`config.mk`:
```
export PLATFORM = asap7
export DESIGN_NAME = lcd_pattern_gen
export DESIGN_NICKNAME = d
export VERILOG_FILES = /design/src/rtl/lcd_pattern_gen.sv
export SDC_FILE = /design/constraint.sdc
export NUM_CORES = 1
export LEC_CHECK = 0
export BUFFER_PORTS_ARGS = -buffer_cell BUFx4_ASAP7_75t_R
export CORE_MARGIN = 1
export CORE_UTILIZATION = 55
export CORNER = BC
export CTS_CLUSTER_SIZE = 12
export DETAILED_ROUTE_END_ITERATION = 12
export PLACE_DENSITY = 0.84
export SYNTH_ARGS = -nofsm -noshare
export SYNTH_HDL_FRONTEND = slang
export SYNTH_SLANG_ARGS = --single-unit
export TNS_END_PERCENT = 10
```
`constraint.sdc`:
```
# times in ps, capacitances in fF
create_clock -name PixelClk -period 320 [get_ports PixelClk]
set_input_delay 32 -clock PixelClk [delete_from_list [all_inputs] [get_ports PixelClk]]
set_output_delay 32 -clock PixelClk [all_outputs]
set_load 2 [all_outputs]
```
`src/rtl/lcd_pattern_gen.sv`:
```
// lcd_pattern_gen: per-frame selectable RGB565 test patterns, aligned with re-registered LCD timing.
module lcd_pattern_gen #(
  parameter int H_ACTIVE        = 480,
  parameter int V_ACTIVE        = 272,
  parameter int BAR_W           = 60,
  parameter int CHECK_SHIFT     = 4,
  parameter int SCROLL_STEP     = 2,
  parameter int SYNC_ACTIVE_LOW = 1
) (
  input  logic       PixelClk,
  input  logic       RST,
  input  logic [1:0] mode_sel,
  input  logic       in_de,
  input  logic       in_hsync,
  input  logic       in_vsync,
  output logic       LCD_DE,
  output logic       LCD_HSYNC,
  output logic       LCD_VSYNC,
  output logic [4:0] LCD_R,
  output logic [5:0] LCD_G,
  output logic [4:0] LCD_B,
  output logic [7:0] frame_cnt
);
  localparam logic SYNC_IDLE = (SYNC_ACTIVE_LOW != 0);
  logic [8:0]  x, y, bar_pos;
  logic [1:0]  mode;
  logic        prev_de, prev_vs, valid, vs_edge;
  logic [9:0]  xw, d, bar_sum, bar_nx;
  logic [2:0]  idx;
  logic [15:0] bar_rgb, grad_rgb, chk_rgb, mbar_rgb, pix;
  assign vs_edge = (prev_vs == SYNC_IDLE) && (in_vsync != SYNC_IDLE);
  assign xw      = {1'b0, x};
  // compare chain instead of a divider; anything past the 7th bar stays black
  always_comb begin
    idx = xw < 10'(BAR_W)     ? 3'd0 :
          xw < 10'(2 * BAR_W) ? 3'd1 :
          xw < 10'(3 * BAR_W) ? 3'd2 :
          xw < 10'(4 * BAR_W) ? 3'd3 :
          xw < 10'(5 * BAR_W) ? 3'd4 :
          xw < 10'(6 * BAR_W) ? 3'd5 :
          xw < 10'(7 * BAR_W) ? 3'd6 : 3'd7;
    bar_rgb  = {{5{~idx[1]}}, {6{~idx[2]}}, {5{~idx[0]}}};
    grad_rgb = {x[8:4], x[8:3], 5'd31 - x[8:4]};
    chk_rgb  = (x[CHECK_SHIFT] ^ y[CHECK_SHIFT]) ? 16'h0000 : 16'hFFFF;
    d        = (x >= bar_pos) ? xw - {1'b0, bar_pos} : xw + 10'(H_ACTIVE) - {1'b0, bar_pos};
    mbar_rgb = (d < 10'(BAR_W)) ? 16'hFFFF : 16'h001F;
    pix      = (!in_de || !valid) ? 16'h0000 :
               mode == 2'd0 ? bar_rgb :
               mode == 2'd1 ? grad_rgb :
               mode == 2'd2 ? chk_rgb : mbar_rgb;
    bar_sum  = {1'b0, bar_pos} + 10'(SCROLL_STEP);
    bar_nx   = (bar_sum >= 10'(H_ACTIVE)) ? bar_sum - 10'(H_ACTIVE) : bar_sum;
  end
  // valid stays low after reset so no half-initialised pattern reaches the panel
  always_ff @(posedge PixelClk or posedge RST) begin
    if (RST) begin
      LCD_DE                 <= 1'b0;
      LCD_HSYNC              <= SYNC_IDLE;
      LCD_VSYNC              <= SYNC_IDLE;
      {LCD_R, LCD_G, LCD_B}  <= 16'h0000;
      frame_cnt              <= 8'd0;
      x                      <= 9'd0;
      y                      <= 9'd0;
      mode                   <= 2'd0;
      bar_pos                <= 9'd0;
      prev_de                <= 1'b0;
      prev_vs                <= SYNC_IDLE;
      valid                  <= 1'b0;
    end else begin
      LCD_DE                 <= in_de;
      LCD_HSYNC              <= in_hsync;
      LCD_VSYNC              <= in_vsync;
      {LCD_R, LCD_G, LCD_B}  <= pix;
      prev_de                <= in_de;
      prev_vs                <= in_vsync;
      x                      <= !in_de ? 9'd0 : (x < 9'(H_ACTIVE - 1)) ? x + 9'd1 : x;
      if (vs_edge) begin
        y         <= 9'd0;
        mode      <= mode_sel;
        frame_cnt <= frame_cnt + 8'd1;
        bar_pos   <= bar_nx[8:0];
        valid     <= 1'b1;
      end else if (prev_de && !in_de && y < 9'(V_ACTIVE - 1)) begin
        y <= y + 9'd1;
      end
    end
  end
endmodule

```
# Word-level counts from Yosys, hierarchy flattened
# Index checks and enable logic that the tools add are counted.
# W data, S select, Z words.
[op_classes] n_addsub=9 n_reduce_logical=8 n_eq_ne=3 n_lt_le_gt_ge=12 n_bitwise=5 mux=19
[op_table] cell="$mux W16" count=6
[op_table] cell="$lt A9 B9 Y1 const B" count=5
[op_table] cell="$mux W9" count=5
[op_table] cell="$add A9 B1 Y9 const B" count=2
[op_table] cell="$lt A9 B8 Y1 const B" count=2
[op_table] cell="$mux W3" count=4
[op_table] cell="$add A9 B2 Y10 const B" count=1
[op_table] cell="$add A9 B9 Y10 const B" count=1
[op_table] cell="$ge A10 B9 Y1 const B" count=1
[op_table] cell="$lt A10 B6 Y1 const B" count=1
[op_table] cell="$mux W10" count=1
[op_table] cell="$sub A10 B9 Y10" count=1
[op_table] cell="$sub A9 B9 Y10" count=1
[op_table] cell="$ge A9 B9 Y1" count=1
[op_table] cell="$lt A9 B6 Y1 const B" count=1
[op_table] cell="$lt A9 B7 Y1 const B" count=1
[op_table] cell="$sub A9 B9 Y9 const B" count=1
[op_table] cell="$add A8 B1 Y8 const B" count=1
[op_table] cell="$sub A5 B5 Y5 const A" count=1
[op_table] cell="$mux W2" count=2
[op_table] cell="$not A1 Y1" count=4
[op_table] cell="$logic_and A1 B1 Y1" count=3
[op_table] cell="$eq A2 B1 Y1 const B" count=1
[op_table] cell="$eq A2 B2 Y1 const B" count=1
[op_table] cell="7 further kinds" count=8
[word_totals] inputBits=7 word_cells=68 reg_bits=57

# Depth between registers and ports, before layout
# Gate-level depths: netlist of the first run.
[depth] ltp_word=11 ltp_mapped=14

# Least setup slack after synthesis of the first run
# Ideal clock, no wire load.
[synth_path] path_type="reg-to-reg" start="register x[4]" end="register LCD_G[4]" t_arrival_ps=320.1 n_path_buf=1 slack_ps=-14.6 stages_incl_launch_ff=14 path_cell_list="DFFASRHQNx1 > INVx1 > NAND2x1 > INVx1 > FAx1 > AND3x1 > AO32x1 > NOR3x1 > AO221x1 > OR4x1 > OA31x2 > AOI21x1 > BUFx6f > OR3x2"
[synth_between] elab_chain_cells=9 word_cells_on_any_way=22 classes_between="3 x add/sub; 6 x order compare; 11 x mux; 2 x bitwise"
[synth_lines] item="start: declaration" line="25" source="logic [8:0] x, y, bar_pos;"
[synth_lines] item="start signal: assignment" line="76" source="x <= !in_de ? 9'd0 : (x < 9'(H_ACTIVE - 1)) ? x + 9'd1 : x;"
[synth_lines] item="$add A9 B9 Y10" line="45" source="d = (x >= bar_pos) ? xw - {1'b0, bar_pos} : xw + 10'(H_ACTIVE) - {1'b0, bar_pos};"
[synth_lines] item="$sub A10 B9 Y10" line="45"
[synth_lines] item="$mux W10" line="45"
[synth_lines] item="$lt A10 B6 Y1" line="46" source="mbar_rgb = (d < 10'(BAR_W)) ? 16'hFFFF : 16'h001F;"
[synth_lines] item="$mux W16" line="46"
[synth_lines] item="$mux W16" line="50" source="mode == 2'd2 ? chk_rgb : mbar_rgb;"
[synth_lines] item="$mux W16" line="49" source="mode == 2'd1 ? grad_rgb :"
[synth_lines] item="$mux W16 (*)" line="48" source="mode == 2'd0 ? bar_rgb :"
[synth_lines] item="$mux W16 (*)" line="47" source="pix = (!in_de || !valid) ? 16'h0000 :"
[synth_lines] item="named net pix[9]" line="30" source="logic [15:0] bar_rgb, grad_rgb, chk_rgb, mbar_rgb, pix;"
[synth_lines] item="end signal: assignment" line="73" source="{LCD_R, LCD_G, LCD_B} <= pix;"
[synth_lines] item="end: declaration" line="20" source="output logic [5:0] LCD_G,"
# Mark *: on every way through the listed nets, which the timed path passes. The rest lies on a longest branch.
# A chain may end at the register's enable or synchronous reset.

# Final worst setup path of the first run
[layout_path] start="register x[4]" end="register LCD_R[0]"
[layout_between] elab_chain_cells=10 word_cells_on_any_way=26 classes_between="3 x add/sub; 8 x order compare; 13 x mux; 2 x bitwise"
[layout_lines] item="parallel branches: the longest is 8 deep, another holds $add A9 B9 Y10"
[layout_lines] item="$mux W16 (*)" line="48"
[layout_lines] item="$mux W16 (*)" line="47"
[layout_lines] item="named net pix[11]" line="30"
[layout_lines] item="end signal: assignment" line="73"
[layout_lines] item="end: declaration" line="19" source="output logic [4:0] LCD_R,"
# Mark *: on every way through the listed nets, which the timed path passes.

==> out/metrics.yaml, run 1 <==
arrival_ps: 349
io_buffer_count: 33
synth_seq_area_share: 0.393
clkSinkCount: 56
finalPower_mw: 1.20
max_freq_mhz: 3170
wl_per_cell_um: 1.65
num_vias: 3849
setup-violations-final: 0
worstPathMaxFanout: 12
crit_type: "reg2reg"
root_buffer: "BUFx2"
die_height_um: 11.9
place_congestion: 0.604
relSlewSlack: 0.742
cp-end-kind: "flip-flop"
power.density_nw_per_um2: 18900
synth_xor_area_frac: 0.0895
htree_num_levels: 2
grt_max_degree: 57
synth_largest_area_cell: "DFFASRHQNx1"
routed_wl_um: 935
startpoint: "x[4]"
drc: 0
synth_top_area_share: 0.393
start_util: 0.563
drv_cap: 0
synth_comb_area_leader: "simple AND/OR/NAND/NOR gates"
die_w_um: 11.9
n_fill_cell: 471
post-route-period-util: 0.985
finalCriticalPeriod_ps: 315
r2r_start: "x[4]"
syn-cell-area_um2: 54.1
grt_pass1_wl_um: 1610
area_delta_synth_final_pct: 17.3
placed_cells: 545
yosysWarnings: 1
layout_common_cells: "DFFASRHQNx1, TIEHIx1, INVx1, BUFx4, NAND2x1"
hpwl_um: 696
status: "finished, final reports clean"
cts_buffer_depth: 2
hp-start: "in_de"
drt-pass1-iter-count: 4
diodes: 0
stdcell_count: 565
synthAdderAreaFrac: 0.0138
grt_usage: 0.0855
grt_pass1_vias: 3646
finalSetupTns_ps: 0
finalClockSkew_ps: 6.15
clk_pin_slew_ps: 42
rows: 36
die_area_um2: 142
cellLeakagePower_nw: 34.7
yosys-top-cells-area: "DFFASRHQNx1, XNOR2x2, INVx1"
ys_types: 42
io_pins: 34
overflow: 0
synthArstFlopShare: 1.00
worst_pin_slew_ps: 82.6
yosys.area_share.simple: 0.228
slew_violations: 0
final_net_count: 502
syn_inst: 392
worstHoldPathType: "in2reg"
cts_tree: "done"
routed_via_density: 6.81
syn_avg_cell_area_um2: 0.138
irDropWorstVdd_uv: 6350
synth_seq_cells: 56
cts_buffers: 5
hold_ws_ps: 1.61
synth-compound-area-share: 0.191
drtIter0Drc: 171
drive_above_1_share: 0.353
drtAntennaViolNets: 0
critPathRequiredTime_ps: 354
setup.worst_path.start_class: "flip-flop"
utilization: 0.660
coreArea_um2: 96.1
clk_latency_ps: 46
hold_viol: 0
synthFlopType: "DFFASRHQNx1"
layer usage:
metal | vias up | wire (um) | share of wire | track usage
M7 | - | 0 | 0 | 0
M6 | 0 | 0 | 0 | 0
M5 | 0 | 14 | 0.015 | 0.0165
M4 | 18 | 88 | 0.094 | 0.0200
M3 | 216 | 511 | 0.55 | 0.189
M2 | 2148 | 321 | 0.34 | 0.189
M1 | 1467 | - | - | -
critical path, cell delays in order, from the launching register on:
cell         delay (ps)
DFFASRHQNx1          51
BUFx3                16
BUFx3                21
XNOR2x2              39
AND4x1               20
OA211x2              26
AO221x1              22
OR5x1                28
AO21x1               16
OA31x2               23
AOI21x1              19
OR3x2                17
layout make-up:
type                       count  area (um2)  area share
clock inverter                 3       0.525     0.00828
inverter                      53        2.36      0.0372
sequential                    56        21.2       0.335
clock buffer                   5       0.365     0.00575
timing repair buffer          63        5.95      0.0938
tie                           56        2.45      0.0386
tap                           72        2.10      0.0331
multi-input combinational    257        28.4       0.449
timing repair:
action                                  in CTS  in global routing
gates cloned                                 1                  0
endpoints found under the setup margin      11                 11
endpoints found under the hold margin        3                  2
gates resized for setup                      0                  1
pin swaps                                    1                  5
hold buffers                                 5                  2
setup buffers                                1                  3
state kept, by name, summed over array words and instances, names as in the netlist, 2 cells and up:
| name | count |
|---|---|
| LCD_R | 5 |
| LCD_B | 5 |
| mode | 2 |
| x | 9 |
| frame_cnt | 8 |
| bar_pos | 8 |
| y | 9 |
| LCD_G | 6 |
stage by stage:
stage | instance area (um2) | setup slack (ps)
after floorplan | 56.6 | 1.33
after global placement | 61.5 | 7.33
after detailed placement | 61.5 | -0.640
after CTS | 63.0 | 6.86
after global routing | 63.4 | -0.0259
final | 63.4 | 4.78
logic make-up after synthesis:
family | after synthesis
AOI/OAI and AO/OA | 90
xor gates and xnor gates | 30
adders and majority gates | 4
buffers and inverters | 79
DFF | 56
other | 1
and+or+nand+nor | 132
cell usage after synthesis, types with 4 or more instances:
library cell,n
OR3x2,11
NAND2x1,24
AOI21x1,9
BUFx2,19
AO21x1,14
OR3x1,19
AND2x2,14
OR2x2,6
AND4x1,6
AO32x1,4
XOR2x2,10
INVx1,53
AND3x1,17
OAI21x1,17
NOR2x1,14
XNOR2x2,18
OA21x2,22
DFFASRHQNx1,56
AO221x1,4
OR4x1,12
OA211x2,12
path summary, 6_finish.rpt:
check                          endpoint  slack [ps]  depth (start not counted)
setup / recovery               LCD_R[0]           5                         11
hold / removal                  prev_de           2                          2
setup reg to reg               LCD_R[0]           5                         11
hold reg to reg                   valid          44                          1
max in group asynchronous       prev_vs         273                          3
min in group asynchronous  frame_cnt[7]           5                          3
where the power goes:
group	switching, mW	total, mW	internal (mW)	leakage, nW
Combinational	0.317	0.696	0.379	28.0
Sequential	0.0690	0.374	0.305	6.23
Clock	0.0956	0.127	0.0310	0.464
Total	0.481	1.20	0.715	34.7
Power figures use the tool's default switching activity.
==> inputs of run 2 (changes only) <==
- BUFFER_PORTS_ARGS: -buffer_cell BUFx4_ASAP7_75t_R -> -buffer_cell BUFx2_ASAP7_75t_R
- REMOVE_ABC_BUFFERS: not set -> 1
==> run 2 against run 1 <==
Global-route usage is 0.31 points lower. Wire length is 1.7% lower. Non-clock buffer count is 3 higher. Worst setup slack better by 6.1 ps. Fmax is 2.0% higher. Final area is 1.4% lower. Register-to-register slack better by 6 ps. Core utilization is 0.90 points lower. Sequential share of layout area is 0.46 points higher. First-iteration DRC count is 43% lower. Largest power group unchanged.
==> out/metrics.yaml, run 2 (same netlist as run 1, synthesis figures left out) <==
status: "finished, final reports clean"
r2r_cells: 11
cts_buffer_depth: 2
top_layer: "M5"
worstPathMaxFanout: 6
startpoint: "bar_pos[2]"
final_net_count: 505
die_w_um: 11.9
hpwl_um: 716
htree_num_levels: 2
relSlewSlack: 0.678
crit_type: "reg2reg"
wl_per_cell_um: 1.62
top_regs: "x x9, y x9"
finalClockSkew_ps: 5.18
clk_latency_ps: 45
worst_pin_slew_ps: 103
diodes: 0
cts_tree: "done"
root_buffer: "BUFx2"
cpMaxStageDelayCell: "DFFASRHQNx1"
drtIter0Drc: 98
clk_pin_slew_ps: 37
hold_ws_ps: 3.99
clockPowerShare: 0.123
wl_m3_um: 477
io_pins: 34
p_switching_mw: 0.464
die_height_um: 11.9
finalCriticalPeriod_ps: 309
hold_viol: 0
place_congestion: 0.582
rsz0062_at_grt: "false"
rows: 36
setup-violations-final: 0
irDropWorstVdd_uv: 6730
dr_wl_m4_um: 81
drc: 0
grt_max_degree: 28
critPathRequiredTime_ps: 352
grt_usage: 0.0823
reg2reg_slack_ps: 11
num_vias: 3827
die_area_um2: 142
cellLeakagePower_nw: 33.9
max_stage_delay_ps: 48
slew_violations: 0
drive_above_1_share: 0.351
reg2reg_to: "LCD_G[4]"
grt_pass1_wl_um: 1550
r2r_start: "bar_pos[2]"
area_delta_synth_final_pct: 15.7
overflow: 0
cp-end-kind: "flip-flop"
p_seq_frac: 0.316
p_comb_frac: 0.561
dp_slack_ps: 5.86
start_util: 0.563
worstHoldPathType: "in2reg"
finalPower_mw: 1.18
grt_pass1_vias: 3516
sw_frac_of_total: 0.393
drt-m2-wl_um: 331
layout_common_cells: "DFFASRHQNx1, TIEHIx1, INVx1, BUFx2, BUFx3"
critical_path.cell_chain: "INVx1, OR2x2, FAx1, BUFx3, OR4x1, OA211x2, OR5x1, AO21x1, OA31x2, AOI21x1, OR3x2"
max_freq_mhz: 3230
timing.critical_path.to: "LCD_G[4]"
cts_buffers: 5
routed_wl_um: 919
io_buffer_count: 33
setup.worst_path.start_class: "flip-flop"
worst_slack_ps: 10.8
drtAntennaViolNets: 0
internal_power_mw: 0.717
coreArea_um2: 96.1
arrival_ps: 341
clkSinkCount: 56
power.density_nw_per_um2: 18900
routed_via_density: 6.74
drt-pass1-iter-count: 4
drv_cap: 0
post-route-period-util: 0.966
==> run 2: routing by layer <==
layer	vias up	global-route usage
M6	0	0
M2	2120	0.182
M7	-	0
M4	22	0.0188
M1	1475	-
M3	210	0.176
M5	0	0.0228
==> run 2: power by group through the flow <==
stage | combinational, mW | sequential [mW] | clock (mW)
finish | 0.663 | 0.373 | 0.145
global placement | 0.642 | 0.378 | 0
detailed placement | 0.648 | 0.380 | 0
CTS | 0.656 | 0.373 | 0.146
global route | 0.688 | 0.378 | 0.152
floorplan | 0.514 | 0.394 | 0
==> run 2: through the flow <==
stage          TNS (ps)  utilization  instances  area, um2
2_1_floorplan      -533            -        421       54.3
3_3_place_gp          0        0.633        549       60.8
3_5_place_dp          0        0.633        549       60.8
4_1_cts               0        0.648        565       62.3
5_1_grt               0        0.651        568       62.6
6_report              0        0.651        568       62.6
==> run 2: how the worst min path moves through the flow <==
stage	startpoint	end	slack, ps	depth (start not counted)
after floorplan	in_hsync	LCD_HSYNC	22	0
after global placement	in_hsync	LCD_HSYNC	33	1
after detailed placement	in_hsync	LCD_HSYNC	33	1
after CTS	in_de	prev_de	4	2
after global routing	in_de	prev_de	2	2
final	in_de	prev_de	4	2
==> run 2: final cells by class <==
| cell class | instances | area, um2 |
|---|---|---|
| Clock buffer | 7 | 0.773 |
| Clock inverter | 1 | 0.102 |
| Fill cell | 463 | 33.5 |
| Inverter | 53 | 2.33 |
| Multi-Input combinational cell | 257 | 28.4 |
| Sequential cell | 56 | 21.2 |
| Tap cell | 72 | 2.10 |
| Tie cell | 56 | 2.45 |
| Timing Repair Buffer | 66 | 5.19 |
==> run 2: critical path: cells and delay by family (launching register included) <==
| kind | cells | cell delay [ps] |
|---|---|---|
| simple gates | 4 | 95 |
| fa+ha+maj | 1 | 22 |
| buf+inv | 2 | 46 |
| compound gates | 4 | 84 |
| flops | 1 | 48 |
==> run 2: repair_timing <==
item,4_1_cts,5_1_grt
endpoints found under the setup margin,1,11
cloned,1,0
hold buffers,7,0
setup buffers,0,3
hold endpoints to repair,5,0
pin swaps,1,4
resized for setup,0,2
==> inputs of run 3 (changes only) <==
- CELL_PAD_IN_SITES_DETAIL_PLACEMENT: not set -> 1
- CELL_PAD_IN_SITES_GLOBAL_PLACEMENT: not set -> 2
- CORE_UTILIZATION: 55 -> 41
- PLACE_DENSITY: 0.84 -> 0.87
- clock period: 320 -> 300 ps (I/O delays scaled with it)
==> run 3 against run 2 <==
The flow now finishes with violations (setup timing). Critical path depth rose by 2. Power increased by 11%. Sequential power is 4% higher. Via count increased by 0.68%. Sequential share of layout area decreased by 1.1 points. Non-clock buffer count grew 19. Core utilization shrank 15 points. First-iteration DRC count shrank 43%. Clock skew down 1.3 ps. Largest power group unchanged.
==> out/metrics.yaml, run 3 (same netlist as run 1, synthesis figures left out) <==
setup.worst_path.start_class: "flip-flop"
hold_ws_ps: 4.82
grt_pass1_wl_um: 1810
area_delta_synth_final_pct: 19.7
rows: 42
n_fill_cell: 904
dr_wl_m4_um: 66
reg2reg_slack_ps: -8
status: "finished, violations left"
die_height_um: 13.5
io_pins: 34
worstHoldPathType: "in2reg"
utilization: 0.498
irDropWorstVdd_uv: 4390
critPathRequiredTime_ps: 333
setup-violations-final: 11
arrival_ps: 341
wl_per_cell_um: 1.82
coreArea_um2: 130
crit_type: "reg2reg"
finalClockSkew_ps: 3.84
drtAntennaViolNets: 0
hold_path_end: "prev_de"
grt_max_degree: 24
finalCriticalPeriod_ps: 308
cellLeakagePower_nw: 35.9
drc: 0
grt_usage: 0.0763
stdcell_count: 598
clk_pin_slew_ps: 23
power.density_nw_per_um2: 20300
routed_wl_um: 1090
worst_pin_slew_ps: 109
grt_pass1_vias: 3839
htree_num_levels: 2
placed_cells: 577
root_buffer: "BUFx4"
drtIter0Drc: 56
hpwl_um: 856
max_freq_mhz: 3240
relSlewSlack: 0.659
hold_depth: 2
slew_violations: 0
drive_above_1_share: 0.379
reg2reg_to: "LCD_G[1]"
num_vias: 3853
die_w_um: 13.5
drt-pass1-iter-count: 4
hold_viol: 0
overflow: 0
wl_m3_um: 595
routed_via_density: 6.44
drv_cap: 0
finalPower_mw: 1.32
r2r_start: "x[4]"
cts_tree: "done"
layout_common_cells: "DFFASRHQNx1, TIEHIx1, INVx1, BUFx3, BUFx2"
place_congestion: 0.573
final_net_count: 523
worstPathMaxFanout: 5
clkSinkCount: 56
post-route-period-util: 1.03
die_area_um2: 182
top_regs: "x x9, y x9"
hp-start: "in_de"
cts_buffers: 5
clk_latency_ps: 45
cts_buffer_depth: 2
io_buffer_count: 33
dp_slack_ps: -17.1
drt-m2-wl_um: 408
diodes: 0
violations: "setup timing"
start_util: 0.416
r2r_cells: 13
worst_slack_ps: -8.47
rsz0062_at_grt: "true"
cp-end-kind: "flip-flop"
## run 3: power by group
part           internal, mW  switching, mW
combinational         0.417          0.357
clock                0.0618         0.0896
sequential            0.325         0.0639
total                 0.804          0.511
## run 3: metrics by stage
stage,setup TNS [ps],cell area (um2)
finish,-74.2,64.7
global placement,-93.1,62.6
CTS,-58.0,64.6
global route,-143,64.7
floorplan,-753,54.3
detailed placement,-172,62.6
## run 3: how the worst max path moves through the flow
stage | end | depth (start not counted) | slack (ps) | startpoint
after floorplan | LCD_R[3] | 12 | -70 | x[4]
after global placement | LCD_R[3] | 12 | -10 | x[4]
after detailed placement | LCD_R[3] | 12 | -17 | x[4]
after CTS | LCD_G[1] | 13 | -7 | x[4]
after global routing | LCD_R[3] | 14 | -15 | x[1]
final | LCD_G[1] | 13 | -8 | x[4]
## run 3: metal layers
layer | part of all wire | GRT usage | vias up
M5 | 0.019 | 0.0162 | 0
M6 | 0 | 0 | 0
M2 | 0.37 | 0.168 | 2182
M4 | 0.060 | 0.0141 | 19
M1 | - | - | 1507
M7 | 0 | 0 | -
M3 | 0.55 | 0.170 | 145
## run 3: cell type report
type | count | area, um2 | area share
multi-input combinational | 256 | 28.4 | 0.439
sequential | 56 | 21.2 | 0.328
timing repair buffer | 85 | 6.97 | 0.108
tap | 84 | 2.45 | 0.0379
tie | 56 | 2.45 | 0.0379
inverter | 53 | 2.35 | 0.0363
clock buffer | 7 | 0.758 | 0.0117
clock inverter | 1 | 0.0875 | 0.00135
## run 3: timing repair
item	4_1_cts	5_1_grt
pin swaps	9	2
hold buffers	7	0
endpoints found under the hold margin	5	0
endpoints found under the setup margin	11	11
resized for setup	4	1
setup buffers	5	0
gates cloned	1	0
## run 3: worst max-delay path: stages, from the launching register on
cell	delay [ps]
DFFASRHQNx1	46
INVx1	13
NAND2x1	11
INVx2	10
FAx1	45
AND3x1	23
AO32x1	25
NOR3x1	10
AO221x1	23
OR4x1	27
OA31x2	19
AOI21x1	12
BUFx3	18
OR3x2	12
